==> src/rtl/bug_sync_fifo.sv <==
// Small synchronous show-ahead FIFO; dout always presents the head entry.
module bug_sync_fifo #(
   parameter int DATA_W = 5,
   parameter int DEPTH  = 8
) (
   input  logic              clk,
   input  logic              rst,
   input  logic              push,
   input  logic [DATA_W-1:0] din,
   input  logic              pop,
   output logic [DATA_W-1:0] dout,
   output logic              full,
   output logic              empty
);

   localparam int PTR_W = (DEPTH > 1) ? $clog2(DEPTH) : 1;

   logic [DATA_W-1:0] mem [DEPTH];
   logic [PTR_W-1:0]  wr_ptr;
   logic [PTR_W-1:0]  rd_ptr;
   logic [PTR_W:0]    count;
   logic              do_push;
   logic              do_pop;

   // A pop frees a slot on the same edge, so push-while-full is legal with a pop.
   assign do_pop  = pop && !empty;
   assign do_push = push && (!full || do_pop);
   assign empty   = (count == '0);
   assign full    = (count == (PTR_W + 1)'(DEPTH));
   assign dout    = mem[rd_ptr];

   always_ff @(posedge clk) begin
      if (do_push) begin
         mem[wr_ptr] <= din;
      end
   end

   // Pointers wrap naturally because DEPTH is a power of two.
   always_ff @(posedge clk or posedge rst) begin
      if (rst) begin
         wr_ptr <= '0;
         rd_ptr <= '0;
         count  <= '0;
      end else begin
         if (do_push) wr_ptr <= wr_ptr + 1'b1;
         if (do_pop)  rd_ptr <= rd_ptr + 1'b1;
         case ({do_push, do_pop})
            2'b10:   count <= count + 1'b1;
            2'b01:   count <= count - 1'b1;
            default: count <= count;
         endcase
      end
   end

endmodule

==> config.mk <==
export PLATFORM = ihp-sg13g2
export DESIGN_NAME = bug_sync_fifo
export DESIGN_NICKNAME = d
export VERILOG_FILES = /design/src/rtl/bug_sync_fifo.sv
export SDC_FILE = /design/constraint.sdc
export NUM_CORES = 1
export LEC_CHECK = 0
export BUFFER_PORTS_ARGS = -buffer_cell sg13g2_buf_2
export CORE_MARGIN = 35
export CORE_UTILIZATION = 45
export DETAILED_ROUTE_END_ITERATION = 8
export PLACE_DENSITY_LB_ADDON = 0.3
export SYNTH_ARGS = -nofsm -noshare
export SYNTH_HDL_FRONTEND = slang
export SYNTH_SLANG_ARGS = --single-unit
==> constraint.sdc <==
create_clock -name clk -period 1 [get_ports clk]
set_input_delay 0.05 -clock clk [delete_from_list [all_inputs] [get_ports clk]]
set_output_delay 0.05 -clock clk [all_outputs]
set_load 0.005 [all_outputs]
Word-level counts from Yosys, hierarchy flattened:

Memory sizes are Yosys's and may differ from the RTL's.
Cells that the tools add are included.
W data, S select, Z words.

* add/sub/neg operators: 4
* multipliers: 0
* divide/modulo/power cells: 0
* magnitude comparators: 0
* equality and inequality tests: 3
* shift operators: 0
* mux-type cells: 3
* bitwise gates (word level): 0
* reductions and logical operators: 7

Operator list (number)
* $pmux W4 S2: 1
* $add A3 B1 Y3 const B: 2
* $add A4 B1 Y4 const B: 1
* $eq A4 B4 Y1 const B: 1
* $logic_not A4 Y1: 1
* $sub A4 B1 Y4 const B: 1
* $eq A2 B1 Y1 const B: 1
* $eq A2 B2 Y1 const B: 1
* $logic_and A1 B1 Y1: 2
* $logic_not A1 Y1: 2
* $mux W1: 2
* $reduce_bool A2 Y1: 1
* $logic_or A1 B1 Y1: 1

* bits in registers: 10
* latch bits: 0
* bits in writable memories: 40
* ROM bits: 0
* memories: 1

Memories
* mem: depth 8, bits a word 5, read ports 1, clocked after Yosys merged registers in 0, wr ports 1, RTL line 18 `logic [DATA_W-1:0] mem [DEPTH];`

Logic depth before layout (Yosys ltp):

Gate-level depths: netlist of the first run.

* depth in word-level cells: 7
* mapped depth: 7

Least setup slack after synthesis of the first run:

OpenSTA, ideal clock, no wires.

* kind: reg2reg
* start: reg count[2]
* end: mem mem[5][0]
* data arrival time: 864 ps
* data required time: 878 ps
* setup slack: 15 ps
* cell stages (with the launch flop): 8
* path through: dfrbpq_1 -> buf_8 -> nor3_2 -> nand3b_1 -> buf_4 -> nand4_1 -> buf_2 -> mux2_1

* cells in the longest elaborated chain, start to end: 7
* elaborated cells on any way between the ends: 9
* those cells by class: eq/ne: 1; mux: 2; reduce/logical: 6

Ends and longest elaborated chain
* from (decl): RTL line 21 `logic [PTR_W:0] count;`
* from (signal assigned): RTL line 48 `2'b10: count <= count + 1'b1;`
* from (signal assigned): RTL line 49 `2'b01: count <= count - 1'b1;`
* from (signal assigned): RTL line 50 `default: count <= count;`
* $logic_not A4 Y1: RTL line 28 `assign empty = (count == '0);`
* $logic_not A1 Y1: RTL line 26 `assign do_pop = pop && !empty;`
* $logic_and A1 B1 Y1: RTL line 26
* $logic_or A1 B1 Y1 (*): RTL line 27 `assign do_push = push && (!full || do_pop);`
* $logic_and A1 B1 Y1 (*): RTL line 27
* $mux W1 (*): RTL line 33 `if (do_push) begin`
* $mux W1 (implied by the code) (*): RTL line 34 `mem[wr_ptr] <= din;`
* to (decl): RTL line 18

Mark *: on every way between the ends. The rest lies on a longest branch, timed or not.

Worst setup path after layout of the first run:

* start: reg rd_ptr[0]
* end: out dout[4]

* cells in the longest elaborated chain, start to end: 1

Ends and longest elaborated chain
* from (decl): RTL line 20 `logic [PTR_W-1:0] rd_ptr;`
* from (signal assigned): RTL line 46 `if (do_pop) rd_ptr <= rd_ptr + 1'b1;`
* $mem_v2 Z8 W5
* to (decl): RTL line 11 `output logic [DATA_W-1:0] dout,`

Every way passes these cells.

==> impl_summary.log, run 1 <==
INFO  metric highest_count_cells_in_the_layout_ignoring_fill_and_taps = sg13g2_dfrbpq_1, sg13g2_mux2_1, sg13g2_tiehi
INFO  metric power.density = 1500 mW/mm^2
INFO  metric detail_route.first_pass.iterations = 4
INFO  metric fp.dieArea = 0.0287 mm^2
INFO  metric yosysWarnings = 1
INFO  metric globalRouteTotalUtil = 0.0333
INFO  metric place.detailed.hpwl = 4920 um
INFO  metric yosys.area.top_type_share = 0.551
INFO  metric layoutNonFillerInstCount = 262
INFO  metric tightestPinTransition = 0.222 ns
INFO  metric violations = setup timing
INFO  metric cts-root-to-sink-buffers = 2
INFO  metric hold_path.class = input pin to flop
INFO  metric syn-cell-area = 0.00444 mm^2
INFO  metric r2r_depth = 6
INFO  metric cts.reportedPaths.clkPinSlew = 0.05 ns
INFO  metric rrSetupSlack = 0 ns
INFO  metric required_time_of_the_worst_setup_path = 0.95 ns
INFO  metric design.portCount = 16
INFO  metric fp.coreArea = 0.00934 mm^2
INFO  metric fin_crit_sh = 1.06
INFO  metric critical_path_peak_fanout = 8
INFO  metric synthTopCellsByArea = sg13g2_dfrbpq_1, sg13g2_mux2_1, sg13g2_mux4_1, sg13g2_nand3_1, sg13g2_xnor2_1
INFO  metric grt-ovfl-total = 0
INFO  metric htree_num_levels = 3
INFO  metric cts_hold_buf = 0
INFO  metric grt_first_pass_wirelength = 10700 um
INFO  metric route.vias.total = 1459
INFO  metric drt_iter0_markers = 66
INFO  metric final_nets = 267
INFO  metric layout.cells.most_common = sg13g2_dfrbpq_1
INFO  metric die_height = 169 um
INFO  metric worst_clock_skew = 0.00405 ns
INFO  metric num_tap_cells = 0
INFO  metric worstSetupStartpointType = flop
INFO  metric cts_made_buffers = 9
INFO  metric synth_top_cell_by_area = sg13g2_dfrbpq_1
INFO  metric yosys-mux-area-fraction = 0.278
INFO  metric leakage = 290 nW
INFO  metric grt_max_degree = 9
INFO  metric layout.core_utilization = 0.558
INFO  metric yosys.area_share.xor_xnor = 0.0229
INFO  metric initial_antenna_violation_count = 0
INFO  metric routed_via_density = 5.57
INFO  metric critical_path_arrival = 1.01 ns
INFO  metric dpl_worst_slack = -0.140 ns
INFO  metric area_growth = 17.4%
INFO  metric grt_setup_unrepaired = true
INFO  metric yosys.area_share.simple = 0.0853
INFO  metric drive_gt1_frac = 0.183
INFO  metric syn_inst = 181
INFO  metric run_status = complete, but fails checks
INFO  metric gpl.final_weighted_congestion = 0.462
INFO  metric drv_cap = 0
INFO  metric r2r-end = mem[4][4]$_DFFE_PP_
INFO  metric timing.rr.start = count[1]$_DFFE_PP0P_
INFO  metric drc = 0
INFO  metric cts_num_sinks = 50
INFO  metric clock_tree.root_cell = sg13g2_buf_4
INFO  metric clock.fmax = 0.940 GHz
INFO  metric synth-main-ff-cell = sg13g2_dfrbpq_1
INFO  metric fanout_violations = 0
INFO  metric hold-path-endpoint = mem[5][2]$_DFFE_PP_
INFO  metric clock_latency = 0.24 ns
INFO  metric post-route-min-period = 1.06 ns
INFO  metric tritoncts = done
INFO  metric antenna_diode_count = 0
INFO  metric synth_comb_area_leader = multiplexers
INFO  metric number_of_global_route_vias_before_repair = 1622
INFO  metric timing.critical_path.to_type = primary output
INFO  metric syn_area_per_cell = 24.5 um^2
INFO  metric timing_worst_setup_path_type = flop to primary output
INFO  metric wire_per_inst = 25.5 um
INFO  metric ant_nets = 0
INFO  metric die_width = 169 um
INFO  metric finalHoldViolCount = 0
INFO  metric slew_limit_fails = 0
INFO  metric floorplan.initialDensity = 0.476
INFO  metric synth.ff_latch_count = 50
INFO  metric io_buffers = 15
INFO  metric synth_seq_area_share = 0.551
INFO  metric ir_drop = 14800 uV
INFO  metric slew_headroom = 0.911
INFO  metric synth_compound_area_frac = 0.0204
INFO  metric synthDistinctLibCells = 29
INFO  metric routed_wl = 6690 um
INFO  metric hold_path_depth = 2
INFO  metric worstHoldStart = din[2]
INFO  metric postLayoutSetupSlackWorst = -0.0635 ns
INFO  metric dpl.cell_count = 239
INFO  metric num_rows = 25
INFO  metric setup-violations-final = 6
[metrics by stage]
step / hold WS (ns) / setup TNS [ns] / cell area (um^2) / total power, mW
after CTS: 0.0583 / -0.302 / 5190 / 7.85
after global placement: 0.284 / -0.852 / 4900 / 6.91
final: 0.0626 / -0.199 / 5220 / 7.82
after global routing: 0.0496 / -2.49 / 5220 / 8.19
after detailed placement: 0.290 / -0.960 / 4900 / 6.95
after floorplan: 0.179 / 0 / 4730 / 6.25
[cell usage after synthesis (3+ instances only)]
master           number
sg13g2_mux2_1        47
sg13g2_xnor2_1        6
sg13g2_dfrbpq_1      50
sg13g2_and2_1         3
sg13g2_nor2_1         4
sg13g2_mux4_1        10
sg13g2_buf_1          3
sg13g2_buf_2          9
sg13g2_nor2b_1        5
sg13g2_buf_4          3
sg13g2_nand3_1       10
sg13g2_o21ai_1        3
sg13g2_a22oi_1        3
sg13g2_nand2b_1       5
[worst max-delay path: stages, from the launching register on]
cell and delay, ns:
sg13g2_dfrbpq_2 0.23, sg13g2_buf_16 0.10, sg13g2_mux4_1 0.25, sg13g2_mux2_1 0.13, sg13g2_buf_2 0.08
[worst max path at each step]
stage                                from                  end  cells past startpoint
finish              rd_ptr[0]$_DFFE_PP0P_              dout[4]                      4
global route        rd_ptr[0]$_DFFE_PP0P_              dout[4]                      4
CTS                 rd_ptr[0]$_DFFE_PP0P_              dout[4]                      4
detailed placement   count[2]$_DFFE_PP0P_  mem[5][1]$_DFFE_PP_                      5
global placement     count[1]$_DFFE_PP0P_  mem[5][1]$_DFFE_PP_                      5
floorplan            count[2]$_DFFE_PP0P_  mem[5][0]$_DFFE_PP_                      7
[cells by family (layout without fill, tap and decap cells)]
group | after synthesis | count (layout)
xor+xnor | 7 | 7
buf+inv | 18 | 60
flops | 50 | 50
mux | 57 | 57
simple gates | 39 | 39
other cells | 1 | 40
compound gates | 9 | 9
[per-layer routing]
metal | part of all wire | wire, um | global-route usage
Metal2 | 0.55 | 3700 | 0.0812
Metal3 | 0.45 | 2990 | 0.0546
Metal4 | 0.00075 | 5 | 0
Metal5 | 0 | 0 | 0
[flip-flops by register name, indices dropped and copies added, names as in the netlist]
name	flops
mem	40
count	4
rd_ptr	3
wr_ptr	3
[timing repair]
item	in CTS	in global routing
resized for setup	6	8
hold endpoints to repair	0	0
pin swaps	2	3
setup endpoints to repair	35	51
setup buffers	8	1
[power breakdown]
| part | internal, mW | switching [mW] |
|---|---|---|
| clock | 0.350 | 0.445 |
| sequential | 4.06 | 0.428 |
| combinational | 1.70 | 0.834 |
[cell type report]
type,instances,area [um^2]
sequential,50,2450
fill,489,4130
tie,40,290
clock inverter,6,32.7
clock buffer,9,131
multi-input combinational,112,1820
timing repair buffer,43,479
inverter,2,10.9
Note: power is estimated with default switching activity, not from simulation.
==> run 2: changes to the inputs <==
- CTS_BUF_LIST: unset -> sg13g2_buf_8
==> impl_summary.log, run 2 (synthesis gave the netlist of run 1 again) <==
INFO  metric run_status = complete, but fails checks
INFO  metric violations = setup timing
INFO  metric tightestPinTransition = 0.215 ns
INFO  metric fanout_violations = 0
INFO  metric required_time_of_the_worst_setup_path = 1.06 ns
INFO  metric r2r_depth = 6
INFO  metric num_tap_cells = 0
INFO  metric finalHoldViolCount = 0
INFO  metric cts-root-to-sink-buffers = 2
INFO  metric routed_via_density = 5.67
INFO  metric fp.dieArea = 0.0287 mm^2
INFO  metric drv_cap = 0
INFO  metric timing_worst_setup_path_type = flop to flop
INFO  metric dpl_worst_slack = -0.140 ns
INFO  metric tritoncts = done
INFO  metric cell_at_the_slowest_stage_of_the_critical_path = sg13g2_dfrbpq_1
INFO  metric fp.coreArea = 0.00934 mm^2
INFO  metric reg_top3 = mem: 40 flops, count: 4 flops
INFO  metric cts.reportedPaths.clkPinSlew = 0.03 ns
INFO  metric rrSetupSlack = -0.005 ns
INFO  metric htree_num_levels = 3
INFO  metric drc = 0
INFO  metric critical_path_arrival = 1.06 ns
INFO  metric gpl.final_weighted_congestion = 0.462
INFO  metric area_growth = 19.2%
INFO  metric clock_tree.root_cell = sg13g2_buf_8
INFO  metric die_width = 169 um
INFO  metric floorplan.initialDensity = 0.476
INFO  metric power.density = 1550 mW/mm^2
INFO  metric route.vias.total = 1485
INFO  metric final_nets = 267
INFO  metric die_height = 169 um
INFO  metric design_area = 0.00529 mm^2
INFO  metric place.detailed.hpwl = 4920 um
INFO  metric layout.cells.most_common = sg13g2_dfrbpq_1
INFO  metric grt_max_degree = 9
INFO  metric grt-ovfl-total = 0
INFO  metric clock_latency = 0.17 ns
INFO  metric drt_iter0_markers = 45
INFO  metric drive_gt1_frac = 0.168
INFO  metric ant_nets = 0
INFO  metric max_stage_delay = 0.18 ns
INFO  metric worst_clock_skew = 0.00119 ns
INFO  metric layout.core_utilization = 0.567
INFO  metric io_buffers = 15
INFO  metric worstSetupStartpointType = flop
INFO  metric largest_reg_flops = 40
INFO  metric fin_crit_sh = 1.00
INFO  metric leakage = 289 nW
INFO  metric antenna_diode_count = 0
INFO  metric timing.critical_path.to_type = flop
INFO  metric cts_num_sinks = 50
INFO  metric cts_made_buffers = 9
INFO  metric slew_limit_fails = 0
INFO  metric globalRouteTotalUtil = 0.0332
INFO  metric placed_cell_area = 0.00490 mm^2
INFO  metric hold_path_depth = 2
INFO  metric wire_per_inst = 25.4 um
INFO  metric holdWs = 0.132 ns
INFO  metric hold_path.class = input pin to flop
INFO  metric routed_wl = 6660 um
INFO  metric worstHoldStart = din[0]
INFO  metric hold-path-endpoint = mem[1][0]$_DFFE_PP_
INFO  metric number_of_global_route_vias_before_repair = 1625
INFO  metric critical_path_peak_fanout = 8
INFO  metric clock.fmax = 0.995 GHz
INFO  metric timing.rr.start = count[1]$_DFFE_PP0P_
INFO  metric post-route-min-period = 1.00 ns
INFO  metric max_flop_register = mem
INFO  metric setup-violations-final = 3
INFO  metric num_rows = 25
INFO  metric grt_first_pass_wirelength = 10700 um
INFO  metric worstPathCellList = nor3_2 > nand3b_1 > buf_2 > nand4_1 > buf_4 > mux2_1
INFO  metric worst_setup_path_startpoint = count[1]$_DFFE_PP0P_
INFO  metric initial_antenna_violation_count = 0
INFO  metric ir_drop = 14700 uV
INFO  metric design_power_total = 8.19 mW
INFO  metric detail_route.first_pass.iterations = 4
INFO  metric r2r-end = mem[5][1]$_DFFE_PP_
INFO  metric highest_count_cells_in_the_layout_ignoring_fill_and_taps = sg13g2_dfrbpq_1, sg13g2_mux2_1, sg13g2_tiehi
INFO  metric postLayoutSetupSlackWorst = -0.00466 ns
INFO  metric slew_headroom = 0.914
INFO  metric grt_setup_unrepaired = true
INFO  metric design.portCount = 16
[run 2: cell count changes in the layout (fill, tap and decap cells not counted)]
| cell | previous run | this run |
|---|---|---|
| sg13g2_nor2b_2 | 1 | 0 |
| sg13g2_buf_4 | 12 | 4 |
| sg13g2_buf_1 | 12 | 15 |
| sg13g2_buf_8 | 4 | 13 |
| sg13g2_buf_2 | 23 | 19 |
| sg13g2_nor2b_1 | 4 | 5 |
[run 2: how the worst max path moves through the flow]
stage | slack [ns] | end
CTS | -0.004 | dout[4]
floorplan | 0.01 | mem[5][0]$_DFFE_PP_
global placement | -0.14 | mem[5][1]$_DFFE_PP_
detailed placement | -0.14 | mem[5][1]$_DFFE_PP_
global route | -0.08 | mem[5][2]$_DFFE_PP_
finish | -0.005 | mem[5][1]$_DFFE_PP_
[run 2: cell type report]
type                            count  area, um^2
Clock inverter                      6        32.7
Sequential cell                    50        2450
Multi-Input combinational cell    112        1820
Clock buffer                        9         212
Tie cell                           40         290
Inverter                            2        10.9
Fill cell                         479        4050
Timing Repair Buffer               43         479
[run 2: critical path: cells and delay by family, from the launching register on]
family	cells	cell delay, ns
buffers and inverters	2	0.25
and+or+nand+nor	3	0.30
muxes	1	0.16
DFF	1	0.18
[run 2: layer usage]
metal   global-route usage  wire length (um)
Metal2              0.0806              3630
Metal3              0.0549              3000
Metal4                   0                30
Metal5                   0                 0
[run 2: repair_timing]
action                                  4_1_cts  5_1_grt
pin swaps                                     2        1
gates resized for setup                       6        3
hold buffers                                  0        0
setup buffers                                 7        1
endpoints found under the setup margin       31       50
[run 2: power by group]
| part | switching, mW | internal, mW |
|---|---|---|
| clock network | 0.487 | 0.680 |
| logic | 0.832 | 1.69 |
| registers | 0.427 | 4.08 |
| total | 1.75 | 6.45 |
[run 2: metrics by stage]
step / TNS (ns) / std cells
2_1_floorplan: 0 / 220
3_3_place_gp: -0.852 / 239
3_5_place_dp: -0.960 / 239
4_1_cts: -0.00359 / 261
5_1_grt: -2.16 / 262
6_report: -0.00788 / 262
